`src/rtl/antidiff_sequencer.sv`:
```
// -----------------------------------------------------------------------------
// antidiff_sequencer
//
// Time-multiplexed controller for a cascade of first-order anti-difference
// (running-sum) stages. A single adder and an N-entry accumulator bank stand in
// for N parallel stages. For each accepted sample the active stages are updated
// in order 0..ord-1, one stage per clock. The last stage's sum is presented on
// a valid/ready output.
//
// Parameters:
//   N        maximum number of cascaded stages (1..16)
//   OUT_RES  width of samples, accumulators and result
//
// Ports:
//   clk        system clock, rising edge
//   reset      synchronous active-high reset (priority over clear)
//   clear      synchronous accumulator clear / abort of the sample in flight
//   cfg_order  number of active stages, sampled on input acceptance
//   in_valid   input sample valid
//   in_ready   controller is idle and can accept a sample
//   in_data    input sample, two's complement
//   out_valid  result valid
//   out_ready  downstream accepts the result
//   out_data   anti-difference of the selected order
//   busy       controller is running or holding a result
// -----------------------------------------------------------------------------
module antidiff_sequencer #(
    parameter int N       = 4,
    parameter int OUT_RES = 16
) (
    input  logic                   clk,
    input  logic                   reset,
    input  logic                   clear,
    input  logic [$clog2(N):0]     cfg_order,
    input  logic                   in_valid,
    output logic                   in_ready,
    input  logic [OUT_RES-1:0]     in_data,
    output logic                   out_valid,
    input  logic                   out_ready,
    output logic [OUT_RES-1:0]     out_data,
    output logic                   busy
);

    localparam int N_BITS = $clog2(N);
    // Index width into the accumulator bank (at least one bit).
    localparam int KW = (N > 1) ? N_BITS : 1;

    localparam logic [N_BITS:0] ORD_MAX = N[N_BITS:0];
    localparam logic [N_BITS:0] ORD_ONE = {{N_BITS{1'b0}}, 1'b1};

    typedef enum logic [1:0] {
        ST_IDLE,
        ST_RUN,
        ST_DONE
    } state_t;

    state_t              state_reg;
    logic [N_BITS:0]     k_reg;
    logic [N_BITS:0]     ord_reg;
    logic [OUT_RES-1:0]  opd_reg;
    logic                out_valid_reg;
    logic [OUT_RES-1:0]  out_data_reg;

    logic [OUT_RES-1:0]  acc_word [N];
    logic [KW-1:0]       k_idx;
    logic [OUT_RES-1:0]  sum;
    logic                last_stage;
    logic [N_BITS:0]     ord_clamp;

    // k never exceeds N-1, so the low bits are a complete bank index.
    assign k_idx      = k_reg[KW-1:0];
    assign sum        = acc_word[k_idx] + opd_reg;
    assign last_stage = (k_reg == (ord_reg - ORD_ONE));

    // Order 0 means a single stage; anything above N saturates at N.
    always_comb begin
        ord_clamp = cfg_order;
        if (cfg_order == '0) begin
            ord_clamp = ORD_ONE;
        end else if (cfg_order > ORD_MAX) begin
            ord_clamp = ORD_MAX;
        end
    end

    // Accumulator bank: each entry is written only when its stage is being
    // processed, so stages beyond the current order keep their values.
    genvar gi;
    generate
        for (gi = 0; gi < N; gi++) begin : g_acc
            logic [OUT_RES-1:0] acc_reg;
            logic               stage_sel;

            assign stage_sel    = (state_reg == ST_RUN) && (k_idx == KW'(gi));
            assign acc_word[gi] = acc_reg;

            always_ff @(posedge clk) begin
                if (reset || clear) begin
                    acc_reg <= '0;
                end else if (stage_sel) begin
                    acc_reg <= sum;
                end
            end
        end
    endgenerate

    always_ff @(posedge clk) begin
        if (reset) begin
            state_reg     <= ST_IDLE;
            opd_reg       <= '0;
            k_reg         <= '0;
            ord_reg       <= ORD_ONE;
            out_valid_reg <= 1'b0;
            out_data_reg  <= '0;
        end else if (clear) begin
            // Abort: the sample in flight is dropped, out_data keeps its value.
            state_reg     <= ST_IDLE;
            opd_reg       <= '0;
            out_valid_reg <= 1'b0;
        end else begin
            case (state_reg)
                ST_IDLE: begin
                    if (in_valid) begin
                        opd_reg   <= in_data;
                        k_reg     <= '0;
                        ord_reg   <= ord_clamp;
                        state_reg <= ST_RUN;
                    end
                end
                ST_RUN: begin
                    // Each stage's output is the next stage's operand.
                    opd_reg <= sum;
                    if (last_stage) begin
                        out_data_reg  <= sum;
                        out_valid_reg <= 1'b1;
                        state_reg     <= ST_DONE;
                    end else begin
                        k_reg <= k_reg + 1'b1;
                    end
                end
                ST_DONE: begin
                    if (out_ready) begin
                        out_valid_reg <= 1'b0;
                        state_reg     <= ST_IDLE;
                    end
                end
                default: begin
                    state_reg <= ST_IDLE;
                end
            endcase
        end
    end

    assign in_ready  = (state_reg == ST_IDLE);
    assign busy      = (state_reg != ST_IDLE);
    assign out_valid = out_valid_reg;
    assign out_data  = out_data_reg;

endmodule

```
`config.mk`:
```
export PLATFORM = ihp-sg13g2
export DESIGN_NAME = antidiff_sequencer
export DESIGN_NICKNAME = d
export VERILOG_FILES = /design/src/rtl/antidiff_sequencer.sv
export SDC_FILE = /design/constraint.sdc
export NUM_CORES = 1
export LEC_CHECK = 0
export BUFFER_PORTS_ARGS = -buffer_cell sg13g2_buf_4
export CAP_MARGIN = 20
export CORE_AREA = 18 18 168 171
export DETAILED_ROUTE_END_ITERATION = 8
export DIE_AREA = 0 0 186 189
export PLACE_DENSITY = 0.73
export SETUP_SLACK_MARGIN = 0.05
export SYNTH_ARGS = -nofsm -noshare
export SYNTH_HDL_FRONTEND = slang
export SYNTH_SLANG_ARGS = --single-unit
```
`constraint.sdc`:
```
create_clock -name clk -period 2.5 [get_ports clk]
set_input_delay 0.125 -clock clk [delete_from_list [all_inputs] [get_ports clk]]
set_output_delay 0.125 -clock clk [all_outputs]
set_load 0.03 [all_outputs]
```
==> run metrics, run 1 <==
WS Path Type flop to flop; wl on Metal2 ~12000 um; Initial Util 48.4%; sw frac 16.9%; Yosys cell types 36; largest net degree at the start of global routing 17; Synth Instances 689; sequential share of the synthesized area around 47%; average size of a mapped cell ~16 um2; placed instance count 850; Metal3 wire length 10400 um; Yosys top cell area share 46.9%; Worst setup SP type flop; WP data required 2.65 ns; Clock power frac 36.4%; combinational power share under 10%; setup violators final 0; overall routed net length 23500 um; Worst-path clk slew 0.03 ns; detailed-route DRC error count 0; number of flip-flops in the largest register 64; Slew Limit Fails 0; Sum Neg Setup Slack 0 ns; die width 186 um; Wirelength per Cell 26.5 um; Tapcell Cnt 0; footprint of the multi-input gates just over 0.005 mm2; clk_skew 0.0162 ns; synth warn 1; Tcrit/Tclk final 92.8%; placement-stage worst setup slack about 0.0088 ns; clock latency on the worst-skew pair 0.31 ns; Nets 903; GPL Wtd Cong 0.477; share of layout cells above drive strength 1 9.28%; worst-case reg-to-reg path depth 13; Worst Path Max Fanout 6; status finished, violations left; worst hold slack 0.0333 ns; H-Tree Depth 4; synth-to-layout area growth 20.3%; CTS tree built; 1st-pass router iterations 5; global route overflow 0; hold path depth 3; commonest non-fill, non-tap cell in the layout nor2_1; routed via count 5489; num ports 43; commonest cells after routing, fill and taps aside nor2_1 (143), tiehi (105), dfrbpq_1 (103); Final min period 2.32 ns; Tightest Hold Check Type input pin to flop; GRT Total Usage 9.22%; post-DP HPWL 18200 um; # diodes 0; cts bufs inserted 17; Max Fclk 0.431 GHz; Port-buffer cells 42; Reg power frac 57.4%; vias in the first global route 5501; Worst slew margin 81.1%; Worst Slack Setup Final 0.181 ns; drt initial violations 383; Worst VDD drop 0.00466 V; leakage ~650 nW; Clock Path Buffers 2; failing checks fanout limit; Mapped Area 0.0110 mm2; clk sinks 105; Register Area around 0.005 mm2; Crit path arrival time between 2 and 2.5 ns; Metal4 WL post-DR 1350 um; die height 189 um; flops & latches, synth 105; # fillers 1238; Psw 684 uW; FP Rows 40; P_int 3.36 mW; final hold vios 0; pwr/cell area between 300 and 400 mW/mm2; Final ANT Viol Nets 0; die area between 0.03 and 0.04 mm2; detailed-route vias per instance 6.21; CP Capture Type flop; area of the core 0.0226 mm2; clk root buf buf_8; worst reg2reg setup slack 0.18 ns; area leader, netlist dfrbpq_1; Non-Filler Instances 884; largest cells by area after synthesis dfrbpq_1 (47%), nor2_1 (9.5%), mux4_1 (5.2%); unrepaired setup endpoints after global routing false; initial antenna violation count 0; worst slew pin tran ~0.48 ns; pins over their fanout limit 1; Max Cap Violations 0; dominant synthesized flop cell dfrbpq_1; global-route wire length before repair 36900 um
[cells by family (layout without fill, tap and decap cells)]
group	count (synthesis)	after routing	synth area share, %
AOI/OAI and AO/OA	112	112	9.92
xor gates and xnor gates	33	33	4.37
buffers and inverters	69	160	5.94
DFF	105	105	46.9
muxes	19	19	5.90
other	1	105	0.0662
and+or+nand+nor	350	350	26.9
[worst max-delay path, cell delays in order (launching register included)]
cell and delay (ns):
dfrbpq_2 0.24, buf_4 0.14, mux4_1 0.25, a221oi_1 0.13, nor2b_1 0.08, o21ai_1 0.17
a221oi_1 0.19, o21ai_1 0.18, nand4_1 0.18, nand4_1 0.13, nand2_2 0.11, buf_1 0.10
xnor2_1 0.12, a221oi_1 0.15
[worst paths after layout]
path                            start                  end
setup reg to reg             k_reg[0]          opd_reg[14]
hold reg to reg   g_acc[2].acc_reg[8]  g_acc[2].acc_reg[8]
hold / removal           cfg_order[1]           ord_reg[1]
setup / recovery             k_reg[0]          opd_reg[14]
[final cells by class]
class                   instances  area share [%]
inverters                      15           0.619
flip-flops and latches        105            39.0
multi-input cells             514            39.2
clock inverters                 7           0.289
clock buffers                  17            5.68
repair buffers                121            9.40
tie cells                     105            5.78
[cells in the mapped netlist, drive strengths merged (4+ instances only)]
master,instances
a21oi,55
a221oi,8
a22oi,10
and2,12
buf,53
dfrbpq,105
inv,15
mux2,4
mux4,15
nand2,53
nand2b,8
nand3,20
nand4,20
nor2,143
nor2b,8
nor3,53
o21ai,38
or2,14
or3,5
or4,5
xnor2,27
xor2,6
[timing repair]
item | 4_1_cts | 5_1_grt
endpoints found under the hold margin | 3 | 0
gates resized for setup | 3 | 12
pin swaps | 2 | 10
endpoints found under the setup margin | 5 | 45
hold buffers | 2 | 0
setup buffers | 1 | 7
[per-layer routing]
metal / track usage, % / share of wire, %
Metal2: 22.3 / 50
Metal3: 15.1 / 44
Metal4: 0.124 / 5.7
Metal5: 0 / 0.026
[power by group through the flow]
stage / Clock (mW) / Combinational [mW] / Sequential (mW)
after floorplan: 0 / 0.150 / 2.34
after global placement: 0 / 0.233 / 2.34
after detailed placement: 0 / 0.236 / 2.35
after CTS: 1.50 / 0.240 / 2.32
after global routing: 1.55 / 0.274 / 2.33
final: 1.47 / 0.249 / 2.32
[stage by stage]
stage / power (mW) / cell area, um2 / utilization [%]
after CTS: 4.06 / 13100 / 57.8
after global placement: 2.58 / 12300 / 54.1
after global routing: 4.15 / 13200 / 58.2
after floorplan: 2.49 / 11700 / -
final: 4.05 / 13200 / 58.2
after detailed placement: 2.58 / 12300 / 54.1
Power figures use the tool's default switching activity.
==> run 2: changes to the inputs <==
--- a/config.mk
+++ b/config.mk
@@ -10,6 +10,7 @@
 export CORE_AREA = 18 18 168 171
 export DETAILED_ROUTE_END_ITERATION = 8
 export DIE_AREA = 0 0 186 189
+export HOLD_SLACK_MARGIN = 0.1
 export PLACE_DENSITY = 0.73
 export SETUP_SLACK_MARGIN = 0.05
 export SYNTH_ARGS = -nofsm -noshare
==> run metrics, run 2 (synthesized netlist as in run 1, its figures left out) <==
# diodes 0 (unchanged); worst hold slack 0.107 ns (was 0.0333 ns); commonest non-fill, non-tap cell in the layout nor2_1 (unchanged); clk sinks 105 (unchanged); Worst path most repeated cell a221oi_1 (unchanged); Max Cap Violations 0 (unchanged); Slew Limit Fails 0 (unchanged); global-route wire length before repair 37300 um (was 36900 um); CP peak stage delay 0.25 ns (about the same); cts bufs inserted 17 (unchanged); clk root buf buf_8 (unchanged); Final min period 2.32 ns (about the same); detailed-route DRC error count 0 (unchanged); Psw 685 uW (was 684 uW); 1st-pass router iterations 5 (unchanged); post-DP HPWL 18200 um (unchanged); GPL Wtd Cong 0.477 (unchanged); wl on Metal2 11700 um (about the same); critical path's top delay family compound AO/OA/AOI/OAI gates (unchanged); global route overflow 0 (unchanged); reg2reg end opd_reg[14] (unchanged); CP Capture Type flop (unchanged); sw frac 16.9% (about the same); CTS tree built (unchanged); overall routed net length 23600 um (was 23500 um); Worst Path Max Fanout 6 (unchanged); Worst-path clk slew 0.03 ns (about the same); # fillers 1228 (was 1238); Critical path origin k_reg[0] (unchanged); failing checks fanout limit (unchanged); combinational power share 6.4% (was 6.1%); detailed-route vias per instance 6.23 (was 6.21); critical-path cell list buf_4 -> mux4_1 -> a221oi_1 -> nor2b_1 -> o21ai_1 -> a221oi_1 -> o21ai_1 -> nand4_1 -> nand4_1 -> nand2_2 -> buf_1 -> xnor2_1 -> a221oi_1 (unchanged); WP data required 2.66 ns (was 2.65 ns); synth-to-layout area growth 22.0% (was 20.3%); Clock power frac 36.3% (was 36.4%); placed instance count 850 (unchanged); Port-buffer cells 42 (unchanged); pwr/cell area 304 mW/mm2 (was 307 mW/mm2); Crit path arrival time 2.48 ns (was 2.47 ns); Stages on worst setup path 13 (unchanged); Nets 914 (was 903); clk_skew 0.0142 ns (was 0.0162 ns); pins over their fanout limit 1 (unchanged); final hold vios 0 (unchanged); Final Util 59.0% (was 58.2%); Tightest Hold Check Type input pin to flop (unchanged); Bufs and invs on worst path 2 (unchanged); H-Tree Depth 4 (unchanged); die area 0.0352 mm2 (unchanged); Clock Path Buffers 2 (unchanged); die height 189 um (unchanged); routed via count 5578 (was 5489); initial antenna violation count 0 (unchanged); Max Fclk 0.431 GHz (about the same); Worst slew margin 82.0% (was 81.1%); Reg power frac 57.3% (was 57.4%); WS Path Type flop to flop (unchanged); Design Area, Final 0.0134 mm2 (was 0.0132 mm2); largest net degree at the start of global routing 17 (unchanged); worst slew pin tran 0.451 ns (was 0.475 ns); Non-Filler Instances 895 (was 884); unrepaired setup endpoints after global routing false (unchanged); setup violators final 0 (unchanged); Metal4 WL post-DR 1410 um (was 1350 um); FF-to-FF Start k_reg[0] (unchanged); clock latency on the worst-skew pair 0.31 ns (about the same); P_int 3.37 mW (was 3.36 mW); Tcrit/Tclk final 92.8% (about the same); Placement Cell Area 0.0123 mm2 (unchanged); Tapcell Cnt 0 (unchanged); number of flip-flops in the largest register 64 (unchanged); die width 186 um (unchanged); leakage 647 nW (was 655 nW); status finished, violations left (unchanged); commonest cells after routing, fill and taps aside nor2_1 (143), tiehi (105), dfrbpq_1 (103) (unchanged); vias in the first global route 5563 (was 5501); drt initial violations 442 (was 383); Worst setup SP type flop (unchanged); Final ANT Viol Nets 0 (unchanged); FP Rows 40 (unchanged); worst-case reg-to-reg path depth 13 (unchanged); num ports 43 (unchanged); Sum Neg Setup Slack 0 ns (unchanged); area of the core 0.0226 mm2 (unchanged); Worst VDD drop 0.00467 V (was 0.00466 V); CP max-delay cell mux4_1 (unchanged); share of layout cells above drive strength 1 9.16% (was 9.28%); Metal3 wire length 10500 um (was 10400 um); GRT Total Usage 9.29% (was 9.22%); Wirelength per Cell 26.4 um (was 26.5 um); Initial Util 48.4% (unchanged); worst reg2reg setup slack 0.18 ns (about the same); Setup crit end opd_reg[14] (unchanged)
==> run 2: worst min-delay path by stage <==
stage | from | end | slack, ns | cells past startpoint
floorplan | cfg_order[2] | ord_reg[2] | 0.23 | 2
global placement | reset | ord_reg[1] | 0.28 | 2
detailed placement | reset | ord_reg[2] | 0.28 | 2
CTS | in_data[3] | opd_reg[3] | 0.10 | 5
global route | in_data[3] | opd_reg[3] | 0.13 | 5
finish | in_data[3] | opd_reg[3] | 0.11 | 5
==> run 2: stage by stage <==
| step | power (mW) | setup slack (ns) |
|---|---|---|
| after floorplan | 2.49 | 0.438 |
| after global placement | 2.58 | 0.149 |
| after detailed placement | 2.58 | 0.00878 |
| after CTS | 4.07 | 0.0502 |
| after global routing | 4.16 | 0.0363 |
| final | 4.06 | 0.179 |
==> run 2: tightest hold or removal path: cells and delay by family <==
family / cells / cell delay, ns
compound gates: 1 / 0.05
buf+inv: 1 / 0.06
simple gates: 3 / 0.13
==> run 2: cell type report <==
type | count | area (um2) | share of cell area (%)
Multi-Input combinational cell | 514 | 5170 | 38.7
Sequential cell | 105 | 5150 | 38.5
Clock inverter | 7 | 38.1 | 0.285
Timing Repair Buffer | 132 | 1420 | 10.6
Inverter | 15 | 81.6 | 0.611
Tie cell | 105 | 762 | 5.70
Clock buffer | 17 | 749 | 5.61
==> run 2: timing repair <==
| item | 4_1_cts | 5_1_grt |
|---|---|---|
| setup buffers | 1 | 7 |
| hold buffers | 13 | 0 |
| gates cloned | 0 | 0 |
| gates resized for setup | 3 | 12 |
| endpoints found under the setup margin | 5 | 45 |
| hold endpoints to repair | 15 | 0 |
| pin swaps | 2 | 10 |
==> run 2: routing by layer <==
metal	vias to the layer above	track usage (%)	part of all wire, %
Metal2	2581	22.5	50
Metal1	2766	-	-
Metal3	227	15.1	44
Metal4	4	0.212	6.0
Metal5	-	0	0.19
==> run 2: power by group through the flow <==
stage	Combinational [mW]	Sequential, mW	Clock, mW
2_1_floorplan	0.150	2.34	0
3_3_place_gp	0.233	2.34	0
3_5_place_dp	0.236	2.35	0
4_1_cts	0.251	2.32	1.50
5_1_grt	0.285	2.33	1.55
6_report	0.259	2.32	1.47
==> run 3: changes to the inputs <==
--- a/config.mk
+++ b/config.mk
@@ -7,11 +7,13 @@
 export LEC_CHECK = 0
 export BUFFER_PORTS_ARGS = -buffer_cell sg13g2_buf_4
 export CAP_MARGIN = 20
-export CORE_AREA = 18 18 168 171
+export CELL_PAD_IN_SITES_DETAIL_PLACEMENT = 0
+export CELL_PAD_IN_SITES_GLOBAL_PLACEMENT = 1
+export CORE_AREA = 18 18 169 172
 export DETAILED_ROUTE_END_ITERATION = 8
-export DIE_AREA = 0 0 186 189
+export DIE_AREA = 0 0 187 190
 export HOLD_SLACK_MARGIN = 0.1
-export PLACE_DENSITY = 0.73
+export PLACE_DENSITY = 0.86
 export SETUP_SLACK_MARGIN = 0.05
 export SYNTH_ARGS = -nofsm -noshare
 export SYNTH_HDL_FRONTEND = slang
==> run metrics, run 3 (synthesized netlist as in run 1, its figures left out) <==
largest net degree at the start of global routing 17 (unchanged); worst slew pin tran 0.511 ns (was 0.451 ns); Metal3 wire length 10700 um (was 10500 um); clock latency on the worst-skew pair 0.31 ns (about the same); setup violators final 0 (unchanged); reg2reg end g_acc[0].acc_reg[14] (was opd_reg[14]); CP Capture Type flop (unchanged); drt initial violations 366 (was 442); Crit path arrival time 2.52 ns (was 2.48 ns); clk sinks 105 (unchanged); hold endpoint out_data[14] (was opd_reg[3]); Tapcell Cnt 0 (unchanged); Power, Total 4.06 mW (about the same); Worst Path Max Fanout 8 (was 6); status finished, violations left (unchanged); vias in the first global route 5378 (was 5563); FP Rows 40 (unchanged); GRT Total Usage 9.27% (was 9.29%); worst-case reg-to-reg path depth 13 (unchanged); Worst VDD drop 0.00319 V (was 0.00467 V); H-Tree Depth 4 (unchanged); GPL Wtd Cong 0.480 (was 0.477); critical-path cell list mux4_1 -> and3_1 -> a221oi_1 -> buf_2 -> and3_1 -> a21oi_1 -> o21ai_1 -> nand4_1 -> nand4_1 -> nand2_2 -> buf_1 -> or4_1 -> nand3_1 (was buf_4 -> mux4_1 -> a221oi_1 -> nor2b_1 -> o21ai_1 -> a221oi_1 -> o21ai_1 -> nand4_1 -> nand4_1 -> nand2_2 -> buf_1 -> xnor2_1 -> a221oi_1); die area 0.0355 mm2 (was 0.0352 mm2); overall routed net length 24300 um (was 23600 um); Nets 918 (was 914); global route overflow 0 (unchanged); Design Area, Final 0.0134 mm2 (about the same); pins over their fanout limit 1 (unchanged); clk_skew 0.0158 ns (was 0.0142 ns); Final ANT Viol Nets 0 (unchanged); Final min period 2.34 ns (was 2.32 ns); Slew Limit Fails 0 (unchanged); clk root buf buf_8 (unchanged); share of layout cells above drive strength 1 8.34% (was 9.16%); pwr/cell area 303 mW/mm2 (was 304 mW/mm2); initial antenna violation count 0 (unchanged); Tightest Hold Check Type input pin to flop (unchanged); Worst Slack Setup Final 0.162 ns (was 0.179 ns); Worst-path clk slew 0.03 ns (about the same); Hold Startpoint clear (was in_data[3]); Placement Cell Area 0.0123 mm2 (about the same); detailed-route DRC error count 0 (unchanged); worst reg2reg setup slack 0.16 ns (was 0.18 ns); Metal4 WL post-DR 1070 um (was 1410 um); cts bufs inserted 17 (unchanged); area of the core 0.0228 mm2 (was 0.0226 mm2); Worst setup SP type flop (unchanged); hold path depth 3 (was 5); routed via count 5498 (was 5578); synth-to-layout area growth 22.3% (was 22.0%); 1st-pass router iterations 4 (was 5); CP peak stage delay 0.30 ns (was 0.25 ns); die width 187 um (was 186 um); Wirelength per Cell 27.0 um (was 26.4 um); die height 190 um (was 189 um); unrepaired setup endpoints after global routing false (unchanged); post-DP HPWL 19000 um (was 18200 um); Max Cap Violations 0 (unchanged); # diodes 0 (unchanged); WP data required 2.68 ns (was 2.66 ns); Port-buffer cells 42 (unchanged); CP max-delay cell mux4_1 (unchanged); Tcrit/Tclk final 93.5% (was 92.8%); Worst slew margin 79.6% (was 82.0%); Sum Neg Setup Slack 0 ns (unchanged); number of flip-flops in the largest register 64 (unchanged); Clock Path Buffers 2 (unchanged); detailed-route vias per instance 6.12 (was 6.23); final hold vios 0 (unchanged); Initial Util 48.1% (was 48.4%); failing checks fanout limit (unchanged); critical path's top delay family simple AND/OR/NAND/NOR gates (was compound AO/OA/AOI/OAI gates); leakage 664 nW (was 647 nW); CTS tree built (unchanged); commonest cells after routing, fill and taps aside nor2_1 (143), tiehi (105), dfrbpq_1 (103) (unchanged); WS Path Type flop to flop (unchanged); Max Fclk 0.428 GHz (was 0.431 GHz); placement-stage worst setup slack 0.0942 ns (was 0.00878 ns); num ports 43 (unchanged); wl on Metal2 12500 um (was 11700 um); FF-to-FF Start k_reg[0] (unchanged); Bufs and invs on worst path 2 (unchanged); commonest non-fill, non-tap cell in the layout nor2_1 (unchanged); global-route wire length before repair 37000 um (was 37300 um)
==> run 3: report_power, final <==
part,switching (mW),internal [mW],total [mW]
Clock,0.503,0.968,1.47
Sequential,0.0183,2.31,2.33
Combinational,0.162,0.100,0.262
==> run 3: metrics by stage <==
step | util (%) | cells | hold WS [ns]
after floorplan | - | 793 | 0.231
after global placement | 54.0 | 853 | 0.286
after detailed placement | 54.0 | 853 | 0.293
after CTS | 58.2 | 888 | 0.104
after global routing | 58.8 | 899 | 0.108
final | 58.8 | 899 | 0.115
==> run 3: worst max-delay path by stage <==
stage	cells past startpoint	slack, ns	startpoint	endpoint
after floorplan	13	0.44	k_reg[0]	g_acc[1].acc_reg[14]
after global placement	13	0.16	k_reg[0]	g_acc[2].acc_reg[15]
after detailed placement	13	0.09	k_reg[0]	g_acc[2].acc_reg[15]
after CTS	12	0.09	k_reg[0]	g_acc[2].acc_reg[13]
after global routing	13	0.05	k_reg[0]	g_acc[0].acc_reg[14]
final	13	0.16	k_reg[0]	g_acc[0].acc_reg[14]
==> run 3: per-layer routing <==
layer,vias to the layer above,share of wire (%),track usage (%)
Metal5,-,0,0
Metal4,0,4.4,0.332
Metal3,160,44,14.9
Metal2,2554,52,22.5
Metal1,2784,-,-
==> run 3: worst reg2reg max path, stage delays in order (launching register included) <==
cell and delay [ns]:
dfrbpq_2 0.26, mux4_1 0.30, and3_1 0.10, a221oi_1 0.12, buf_2 0.15, and3_1 0.14, a21oi_1 0.12, o21ai_1 0.22
nand4_1 0.19, nand4_1 0.12, nand2_2 0.14, buf_1 0.12, or4_1 0.19, nand3_1 0.04
==> run 3: cell type report <==
class,instances,area [um2]
clock buffer,17,749
inverter,15,81.6
clock inverter,7,38.1
sequential,105,5150
multi-input combinational,514,5150
tie,105,762
fill,1207,9390
timing repair buffer,136,1470
==> run 3: what timing repair did <==
item	CTS	global route
hold endpoints to repair	13	4
setup buffers	0	7
gates resized for setup	0	4
hold buffers	11	4
setup endpoints to repair	0	31
